==> config.mk <==
export PLATFORM = asap7
export DESIGN_NAME = timer_dec_down
export DESIGN_NICKNAME = d
export VERILOG_FILES = /design/src/rtl/timer_pkg.sv /design/src/rtl/bcd_digit_down.sv /design/src/rtl/timer_dec_down.sv
export SDC_FILE = /design/constraint.sdc
export NUM_CORES = 1
export LEC_CHECK = 0
export ABC_CLOCK_PERIOD_IN_PS = 963
export BUFFER_PORTS_ARGS = -buffer_cell BUFx2_ASAP7_75t_R
export CORE_MARGIN = 1.5
export CORE_UTILIZATION = 45
export CORNER = WC
export CTS_BUF_LIST = BUFx16f_ASAP7_75t_R
export DETAILED_ROUTE_END_ITERATION = 10
export PLACE_DENSITY_LB_ADDON = 0.25
export SKIP_CTS_REPAIR_TIMING = 1
export SLEW_MARGIN = 20
export SYNTH_ARGS = -nofsm -noshare
export SYNTH_HDL_FRONTEND = slang
export SYNTH_SLANG_ARGS = --single-unit
==> constraint.sdc <==
# times in ps, capacitances in fF
create_clock -name clk -period 963 [get_ports clk]
set_input_delay 48.15 -clock clk [delete_from_list [all_inputs] [get_ports clk]]
set_output_delay 48.15 -clock clk [all_outputs]
set_load 0.5 [all_outputs]
==> src/rtl/timer_pkg.sv <==
// Shared definitions for the MM:SS countdown timer: FSM state encoding,
// BCD digit limits and preset saturation helper.
package timer_pkg;

  typedef enum logic [1:0] {
    IDLE  = 2'd0,
    RUN   = 2'd1,
    PAUSE = 2'd2,
    ALARM = 2'd3
  } state_t;

  localparam logic [3:0] BCD_MAX_UNIT     = 4'd9;
  localparam logic [3:0] BCD_MAX_TENS_SEC = 4'd5;

  function automatic logic [3:0] sat_bcd(input logic [3:0] v, input logic [3:0] max);
    return (v > max) ? max : v;
  endfunction

endpackage

==> src/rtl/bcd_digit_down.sv <==
// One down-counting BCD digit; wraps to MAX and raises borrow_out when
// decremented from zero.
module bcd_digit_down #(
  parameter logic [3:0] MAX = 4'd9
) (
  input  logic       clk,
  input  logic       reset_p,
  input  logic       dec_en,
  input  logic       load,
  input  logic [3:0] load_val,
  output logic [3:0] value,
  output logic       borrow_out
);

  assign borrow_out = dec_en && (value == 4'd0);

  always_ff @(posedge clk or posedge reset_p) begin
    if (reset_p) begin
      value <= '0;
    end else if (load) begin
      value <= load_val;
    end else if (dec_en) begin
      value <= (value == 4'd0) ? MAX : value - 4'd1;
    end
  end

endmodule

==> src/rtl/timer_dec_down.sv <==
// MM:SS BCD countdown timer with run/pause/alarm FSM.
// Optional macro TIMER_AUTO_CLEAR_EN: alarm self-clears after ALARM_SEC strobes.
module timer_dec_down
  import timer_pkg::*;
#(
  parameter int unsigned ALARM_SEC = 10
) (
  input  logic       clk,
  input  logic       reset_p,
  input  logic       clk_sec,
  input  logic       btn_start,
  input  logic       btn_load,
  input  logic [3:0] set_min10,
  input  logic [3:0] set_min1,
  input  logic [3:0] set_sec10,
  input  logic [3:0] set_sec1,
  output logic [3:0] min10,
  output logic [3:0] min1,
  output logic [3:0] sec10,
  output logic [3:0] sec1,
  output logic       running,
  output logic       alarm
);

  state_t state;
  logic   tick;
  logic   load_en;
  logic   is_zero;
  logic   is_one;
  logic   borrow_s1;
  logic   borrow_s10;
  logic   borrow_m1;
  logic [3:0] ld_m10, ld_m1, ld_s10, ld_s1;

  // Buttons pre-empt the strobe: a tick coinciding with either is dropped.
  assign tick    = clk_sec && (state == RUN) && !btn_load && !btn_start;
  assign load_en = btn_load || ((state == ALARM) && btn_start);

  assign is_zero = (min10 == 4'd0) && (min1 == 4'd0) && (sec10 == 4'd0) && (sec1 == 4'd0);
  assign is_one  = (min10 == 4'd0) && (min1 == 4'd0) && (sec10 == 4'd0) && (sec1 == 4'd1);

  always_comb begin
    ld_m10 = '0;
    ld_m1  = '0;
    ld_s10 = '0;
    ld_s1  = '0;
    if (btn_load) begin
      ld_m10 = sat_bcd(set_min10, BCD_MAX_UNIT);
      ld_m1  = sat_bcd(set_min1,  BCD_MAX_UNIT);
      ld_s10 = sat_bcd(set_sec10, BCD_MAX_TENS_SEC);
      ld_s1  = sat_bcd(set_sec1,  BCD_MAX_UNIT);
    end
  end

  bcd_digit_down #(.MAX(BCD_MAX_UNIT)) u_sec1 (
    .clk(clk), .reset_p(reset_p), .dec_en(tick), .load(load_en),
    .load_val(ld_s1), .value(sec1), .borrow_out(borrow_s1)
  );

  bcd_digit_down #(.MAX(BCD_MAX_TENS_SEC)) u_sec10 (
    .clk(clk), .reset_p(reset_p), .dec_en(borrow_s1), .load(load_en),
    .load_val(ld_s10), .value(sec10), .borrow_out(borrow_s10)
  );

  bcd_digit_down #(.MAX(BCD_MAX_UNIT)) u_min1 (
    .clk(clk), .reset_p(reset_p), .dec_en(borrow_s10), .load(load_en),
    .load_val(ld_m1), .value(min1), .borrow_out(borrow_m1)
  );

  // 00:00 is trapped before min10 could borrow, so its borrow is never used.
  bcd_digit_down #(.MAX(BCD_MAX_UNIT)) u_min10 (
    .clk(clk), .reset_p(reset_p), .dec_en(borrow_m1), .load(load_en),
    .load_val(ld_m10), .value(min10), .borrow_out()
  );

`ifdef TIMER_AUTO_CLEAR_EN
  logic [31:0] alarm_cnt;
`endif

  always_ff @(posedge clk or posedge reset_p) begin
    if (reset_p) begin
      state   <= IDLE;
      running <= 1'b0;
      alarm   <= 1'b0;
`ifdef TIMER_AUTO_CLEAR_EN
      alarm_cnt <= '0;
`endif
    end else if (btn_load) begin
      state   <= IDLE;
      running <= 1'b0;
      alarm   <= 1'b0;
    end else if (btn_start) begin
      unique case (state)
        IDLE: begin
          if (!is_zero) begin
            state   <= RUN;
            running <= 1'b1;
          end
        end
        RUN: begin
          state   <= PAUSE;
          running <= 1'b0;
        end
        PAUSE: begin
          state   <= RUN;
          running <= 1'b1;
        end
        ALARM: begin
          state <= IDLE;
          alarm <= 1'b0;
        end
      endcase
    end else if (clk_sec) begin
      if (state == RUN && is_one) begin
        state   <= ALARM;
        running <= 1'b0;
        alarm   <= 1'b1;
`ifdef TIMER_AUTO_CLEAR_EN
        alarm_cnt <= '0;
`endif
      end
`ifdef TIMER_AUTO_CLEAR_EN
      else if (state == ALARM) begin
        if (alarm_cnt + 32'd1 >= 32'(ALARM_SEC)) begin
          state <= IDLE;
          alarm <= 1'b0;
        end
        alarm_cnt <= alarm_cnt + 32'd1;
      end
`endif
    end
  end

endmodule

* After elaboration in Yosys (flattened, before gate mapping)
Cells that the tools add are included.
Widths: inputs -> output; s select.
** Storage, ports and cells
- Bits of input ports :: 21
- Bits in registers :: 20
** Operators by class
- Eq/ne operators :: 7
- $lt $le $gt $ge :: 4
- Mux-type cells :: 37
- Add/subtract/negate cells :: 4
- Reductions and logical operators :: 29
** Operators with widths (number)
- $mux 4 :: 20
- $logic_not 4->1 :: 4
- $sub 4x1->4 const B :: 4
- $gt 4x4->1 const B :: 3
- $logic_and 1x1->1 :: 12
- $mux 1 :: 10
- $mux 2 :: 5
- $pmux 2 s4 :: 1
- $reduce_bool 2->1 :: 4
- $reduce_and 3->1 :: 2
- $reduce_bool 3->1 :: 2
- $ne 5x1->1 const B :: 1
- $eq 2x2->1 const B :: 2
- $eq 4x1->1 const B :: 1
- $gt 4x3->1 const B :: 1
- $ne 4x4->1 const B :: 1
- $reduce_and 4->1 :: 1
- $ne 3x1->1 const B :: 1
- $pmux 1 s3 :: 1
- $eq 2x1->1 const B :: 1
- $logic_not 1->1 :: 2
- $logic_not 2->1 :: 1
- $logic_or 1x1->1 :: 1

* Depth between registers and ports, before layout
Gate-level depths: netlist of run 1.
- Depth after elaboration :: 9
- Mapped depth :: 6
- Depth with buffers taken out :: 5

* By module
Synthesis of run 1 repeated with hierarchy kept, for this count alone.
** Second synthesis, totals
- Cells, all modules :: 187
- Area total of the unflattened synthesis :: 23.372 µm²
** Modules (own cells, without submodules)
- bcd_digit_down (u_min1 ...) :: area an instance 4.068 µm², instances 3, seq. area each 1.516 µm², cells an instance 30
- timer_dec_down :: area an instance 7.494 µm², instances 1, seq. area each 1.516 µm², cells an instance 70
- bcd_digit_down (u_sec10) :: area an instance 3.674 µm², instances 1, seq. area each 1.516 µm², cells an instance 27

* Worst setup path after synthesis of run 1
OpenSTA, ideal clock, no wires.
- Kind :: flip-flop to flip-flop
- From :: register state[0]
- To :: register u_sec10.value[2]
- Arrival :: 349.5 ps
- Path slack :: 579.6 ps
- Path buffers :: 0
- Required time :: 929.1 ps
- Cell stages (with the launch flop) :: 6
- Setup time :: 33.9 ps
- Cells stage by stage :: DFFASRHQNx1 -> INVx2 -> AND5x2 -> AND4x2 -> XNOR2x1 -> AO21x2
** On the way
- Longest elaborated chain between the ends :: 6
- Elaborated cells on any way between the ends :: 10
- Classes of those cells :: eq/ne (2); mux (1); reduce/logical (7)
** RTL lines
- start, declared :: line timer_dec_down.sv:25 : state_t state;
- start signal, assigned :: line timer_dec_down.sv:82 : state <= IDLE;
- start signal, assigned :: line timer_dec_down.sv:89 : state <= IDLE;
- start signal, assigned :: line timer_dec_down.sv:96 : state <= RUN;
- $eq 2x1->1 :: line timer_dec_down.sv:36 : assign tick = clk_sec && (state == RUN) && !btn_load && !btn_start;
- $logic_and 1x1->1 (3 in series) :: line timer_dec_down.sv:36
- $logic_and 1x1->1 :: line bcd_digit_down.sv:15 : assign borrow_out = dec_en && (value == 4'd0);
- $reduce_bool 2->1 (no source line)
- end signal, assigned :: line bcd_digit_down.sv:21 : value <= load_val;
- end signal, assigned :: line bcd_digit_down.sv:23 : value <= (value == 4'd0) ? MAX : value - 4'd1;
- end, declared :: line bcd_digit_down.sv:11 : output logic [3:0] value,
Parallel ways exist; a longest one is shown, timed or not.
A chain may end at the register's enable or synchronous reset.

* Worst setup path after layout of run 1
- From :: register state[1]
- To :: register u_min10.value[0]
** On the way
- Longest elaborated chain between the ends :: 8
- Elaborated cells on any way between the ends :: 12
- Classes of those cells :: eq/ne (2); mux (1); reduce/logical (9)
** RTL lines (line)
- $eq 2x1->1 :: timer_dec_down.sv:36
- $logic_and 1x1->1 (3 in series) :: timer_dec_down.sv:36
- $logic_and 1x1->1 (3 in series) :: bcd_digit_down.sv:15
- $reduce_bool 2->1 (no source line)
- end signal, assigned :: bcd_digit_down.sv:21
- end signal, assigned :: bcd_digit_down.sv:23
- end, declared :: bcd_digit_down.sv:11
Parallel ways exist; a longest one is shown, timed or not.

==> results of run 1 <==
## per-stage QoR
step | cell area [um^2] | utilization, % | hold WS [ps] | setup WS [ps] | std cells
floorplan | 21.8 | - | 63.6 | 580 | 179
global placement | 25.6 | 58.2 | 82.1 | 553 | 261
detailed placement | 25.6 | 58.2 | 83.2 | 546 | 261
CTS | 26.7 | 60.5 | 38.5 | 553 | 265
global route | 26.7 | 60.5 | 40.3 | 535 | 265
finish | 26.7 | 60.5 | 39.3 | 553 | 265
## synthesized netlist by cell type (2+ instances only)
master and instances:
AO22x1 2, AND3x1 4, OA211x2 2, AO32x1 7
OA21x2 8, AOI21x1 9, AO31x2 2, AO21x1 13
DFFASRHQNx1 20, OAI21x1 6, NAND2x1 5, AND4x1 6
AND2x2 7, AO22x2 4, AO33x2 2, BUFx2 4
OR4x1 2, OR2x2 6, OR3x1 4, INVx1 30
## worst max path at each step
| stage | end | slack [ps] | cells after the start |
|---|---|---|---|
| 2_1_floorplan | u_sec10.value[2] | 580 | 5 |
| 3_3_place_gp | u_min10.value[0] | 553 | 6 |
| 3_5_place_dp | u_min10.value[0] | 546 | 6 |
| 4_1_cts | u_min10.value[0] | 553 | 5 |
| 5_1_grt | u_min10.value[0] | 535 | 5 |
| 6_report | u_min10.value[0] | 553 | 5 |
## flip-flops by register name (all words and copies together), names as in the netlist
name / flops
u_min1.value: 4
u_min10.value: 4
u_sec1.value: 4
u_sec10.value: 4
state: 2
alarm: 1
running: 1
## routing by layer
layer / track usage (%) / part of all wire (%) / vias up
M1: - / - / 667
M3: 10.5 / 47 / 129
M6: 0 / 0 / 0
M7: 0 / 0 / -
M4: 2.32 / 12 / 24
M2: 12.6 / 37 / 909
M5: 1.80 / 3.3 / 0
## critical path, delay by kind of cell, from the launching register on
| kind | cells | cell delay, ps |
|---|---|---|
| compound gates | 4 | 216 |
| buf+inv | 1 | 40 |
| flops | 1 | 117 |
## logic make-up after synthesis
logic type	synth area share (%)
buffers and inverters	8.95
xor gates and xnor gates	0.833
AOI/OAI and AO/OA	35.3
and+or+nand+nor	18.7
other	0.208
DFF	36.1
## cell type report
class | count | area share [%]
tap | 48 | 5.25
sequential | 20 | 28.4
clock inverter | 1 | 0.219
clock buffer | 3 | 3.61
inverter | 32 | 5.41
tie | 20 | 3.28
timing repair buffer | 39 | 10.7
multi-input combinational | 102 | 43.1
## power by group
part / switching [uW] / internal, uW / total (uW) / leakage, uW
Clock: 7.45 / 17.1 / 24.5 / 0.0219
Combinational: 9.49 / 10.3 / 19.9 / 0.182
Sequential: 3.42 / 18.1 / 21.6 / 0.0447
==> flow_summary.toml, run 1 <==
[layout]
multi_input_area_um2 = 11.5
layout_common_cells = "BUFx2, INVx1, DFFASRHQNx1, TIEHIx1, AO21x1"
layout.area.seq_um2 = 7.58
fillers = 252
drive_gt1_share_pct = 38.2
layout_commonest_cell = "BUFx2"
area_growth_syn_to_layout_pct = 26.9
nets = 239
antenna_cells = 0

[sta]
rsz0062_at_grt = "no"
slew_violations = 0
tns_ps = 0
setup_viol = 0
finalHoldViolations = 0
fin_crit_ps = 410
tightest_slew_ps = 136
max_freq_ghz = 2.44
relSlewSlack_pct = 57.6
fin_worst_skew_ps = 2.48
period_share_pct = 42.6

[setup_path]
cp_cell_sequence = "INVx1 > AO31x2 > AO31x2 > OA211x2 > AOI21x1"
critPathLaunchType = "flip-flop"
r2r-start = "state[1]"
crit_required_ps = 980
crit_slowest_cell = "DFFASRHQNx1"
cp-end-kind = "flip-flop"
reg2regPathDepth = 5
cpMostUsedCell = "AO31x2"
crit_path_start = "state[1]"
rrSetupSlack_ps = 553
r2r-end = "u_min10.value[0]"
crit_type = "flip-flop to flip-flop"
worst_ep_arrival_time_ps = 427
max_stage_delay_ps = 117
path_max_fanout = 15

[outcome]
outcome = "finished, final reports clean"

[grt]
grt_first_pass_wirelength_um = 726
grt_max_degree = 21
overflow = 0
grt_pass1_vias = 1587
track_usage_pct = 5.57

[worst_hold_path]
hold_path.startpoint = "set_sec10[3]"
min_to = "u_sec10.value[1]"
hold_depth = 3
hold_path.class = "input port to flip-flop"

[power_and_ir_drop]
power_uw = 66.1
leakage_uw = 0.249
power.density_mw_per_mm2 = 2480
peakVddDrop_mv = 0.882

[die]
num_rows = 24
die-area_um2 = 96.7
die_h_um = 9.83
start_util_pct = 47.7
ioPinCount = 39
die_w_um = 9.83
core_region_area_um2 = 44.1

[logic_synthesis]
ys_async_sr_fraction_pct = 100
synthCells = 160
syn_avg_cell_area_um2 = 0.131
yosysUniqueCellTypes = 37
syn_area_um2 = 21.0
yosysTopAreaCell = "DFFASRHQNx1"
ys_warn_count = 1
synthFlopType = "DFFASRHQNx1"
ys_seq_area_share_pct = 36.1
synthDominantCellAreaShare_pct = 36.1
ys_ff_latch = 20
synth.area.top_cells = "DFFASRHQNx1, INVx1, AO21x1"

[drt]
antenna_left = 0
route.m3.wl_um = 213
drtIter0Drc = 52
drc = 0
route.m4.wl_um = 55
avgViaCountPerCell = 6.52
dr_total_vias = 1729
routedWlPerCell_um = 1.70
totalWireLength_um = 451
drt-m2-wl_um = 166
dr.pass1.iters = 3

[cts]
clk_latency_ps = 51
cts-root-buf = "BUFx16f"
cts.path.max_buffers = 2
clock-sinks = 20
numCtsBuffers = 3
path_clk_slew_ps = 15
htree_levels = 1
cts_tree = "built"

[place]
numPortBuffers = 38
place_congestion = 0.515
dp.final_hpwl_um = 352

[flow_run]
cap_violations = 0
No activity file was read; power rests on OpenSTA's default activity.
==> run 2, diff against run 1 <==
Settings changed: ABC_AREA set to 1, ABC_CLOCK_PERIOD_IN_PS 963 to 364.
Clock period 963 ps to 364 ps, I/O delays scaled along.
==> flow_summary.toml, run 2 <==
[outcome]
outcome = "complete, but fails checks"
violations = "negative hold slack, negative setup slack"

[drt]
totalWireLength_um = 525
antenna_left = 0
drc = 0
routedWlPerCell_um = 1.46
drtIter0Drc = 29
dr_total_vias = 2059
dr.pass1.iters = 3
avgViaCountPerCell = 5.72

[sta]
relSlewSlack_pct = 60.3
max_freq_ghz = 2.67
tightest_slew_ps = 127
fin_crit_ps = 375
fin_worst_skew_ps = 2.11
slew_violations = 0
postLayoutSetupSlackWorst_ps = -11.0
tns_ps = -61.2
whs_ps = -0.845
period_share_pct = 103
setup_viol = 9
rsz0062_at_grt = "yes"
finalHoldViolations = 6

[layout]
antenna_cells = 0
area_growth_syn_to_layout_pct = 41.5
nets = 330
drive_gt1_share_pct = 42.2
stdcell_area_um2 = 34.8
layout_common_cells = "BUFx2, INVx1, NAND2x1"
fillers = 285
layout_commonest_cell = "BUFx2"

[place]
numPortBuffers = 38
dp_slack_ps = -40.4
dp.final_hpwl_um = 430
place_area_um2 = 31.8
place_congestion = 0.512

[cts]
clock-sinks = 20
cts.path.max_buffers = 2
path_clk_slew_ps = 15
htree_levels = 1
clk_latency_ps = 50
numCtsBuffers = 3
cts_tree = "built"
cts-root-buf = "BUFx16f"

[setup_path]
critPathTopFamily = "flip-flops"
crit_required_ps = 381
path_max_fanout = 5
worst_ep_arrival_time_ps = 392
crit_buf_inv = 3
cp_cell_sequence = "BUFx3 > INVx4 > NAND2x2 > OR3x1 > OAI21x1 > BUFx6f > NAND2x2 > OAI21x1"
crit_slowest_cell = "DFFASRHQNx1"
crit_type = "flip-flop to flip-flop"
cp-end-kind = "flip-flop"
max_stage_delay_ps = 96
critPathLaunchType = "flip-flop"

[logic_synthesis]
yosys-top-cells-count = "INVx1, NAND2x1, NOR2x1"
ys_async_sr_fraction_pct = 100
yosysMostFrequentCell = "INVx1"
synth.area.top_cells = "DFFASRHQNx1, NAND2x1, NOR2x1"
synthFlopType = "DFFASRHQNx1"
ys_ff_latch = 20
yosysUniqueCellTypes = 28
synthDominantCellAreaShare_pct = 30.8
syn_area_um2 = 24.6
yosysTopAreaCell = "DFFASRHQNx1"
ys_warn_count = 1
ys_seq_area_share_pct = 30.8
synthCells = 209
syn_avg_cell_area_um2 = 0.118

[worst_hold_path]
hold_path.class = "input port to asynchronous set/reset pin"

[flow_run]
cap_violations = 0

[die]
ioPinCount = 39
core_region_area_um2 = 51.6
num_rows = 26
die-area_um2 = 108
die_w_um = 10.4
die_h_um = 10.4
start_util_pct = 47.7

[grt]
overflow = 0
track_usage_pct = 5.99
grt_first_pass_wirelength_um = 853
grt_max_degree = 13
grt_pass1_vias = 1941

[power_and_ir_drop]
peakVddDrop_mv = 2.83
power.density_mw_per_mm2 = 8230
leakage_uw = 0.345
[run 2: cell types whose count changed after synthesis, moves of 6 or more]
cell,previous run,this run
NAND2x1,5,30
NOR2x1,0,22
OAI21x1,6,16
NAND3x1,0,8
AO32x1,7,0
AND4x1,6,0
[run 2: power breakdown]
part           internal (uW)  total (uW)  leakage [uW]  switching (uW)
Clock                   45.1        65.6        0.0219            20.5
Sequential              58.5        67.1        0.0440            8.58
Combinational           69.9         154         0.279            83.3
[run 2: worst paths after layout]
path	startpoint	to	slack, ps	depth (start not counted)
max in group asynchronous	reset_p	u_min1.value[3]	251	3
worst max register to register	state[0]	u_min1.value[1]	-11	8
worst min-delay path	reset_p	alarm	-0.8	2
worst min register to register	running	running	85	1
min in group clk	set_sec1[3]	u_sec1.value[3]	5	3
worst max-delay path	state[0]	u_min1.value[1]	-11	8
[run 2: kinds of logic after synthesis]
family          share of synthesized area, %
compound gates                          24.0
other cells                            0.178
xor+xnor                                1.96
buf+inv                                 9.73
simple gates                            33.3
flops                                   30.8
[run 2: routing by layer]
layer / vias up / track usage, % / routed length, um
M2: 1078 / 13.3 / 195
M3: 118 / 11.5 / 252
M7: - / 0 / 0
M1: 836 / - / -
M5: 0 / 2.37 / 26
M4: 27 / 1.96 / 50
M6: 0 / 0 / 0
[run 2: layout make-up]
class / count / area [um^2] / area share (%)
clock buffer: 3 / 0.962 / 2.77
clock inverter: 1 / 0.0583 / 0.168
inverter: 41 / 2.03 / 5.83
multi-input combinational: 143 / 15.7 / 45.0
sequential: 20 / 7.58 / 21.8
tap: 52 / 1.52 / 4.36
tie: 20 / 0.875 / 2.52
timing repair buffer: 80 / 6.09 / 17.5
[run 2: per-stage QoR]
stage / power, uW / util (%) / std cells
after CTS: 276 / 63.7 / 351
after global routing: 299 / 67.4 / 360
after global placement: 209 / 61.7 / 347
after detailed placement: 211 / 61.7 / 347
final: 286 / 67.4 / 360
after floorplan: 169 / - / 228
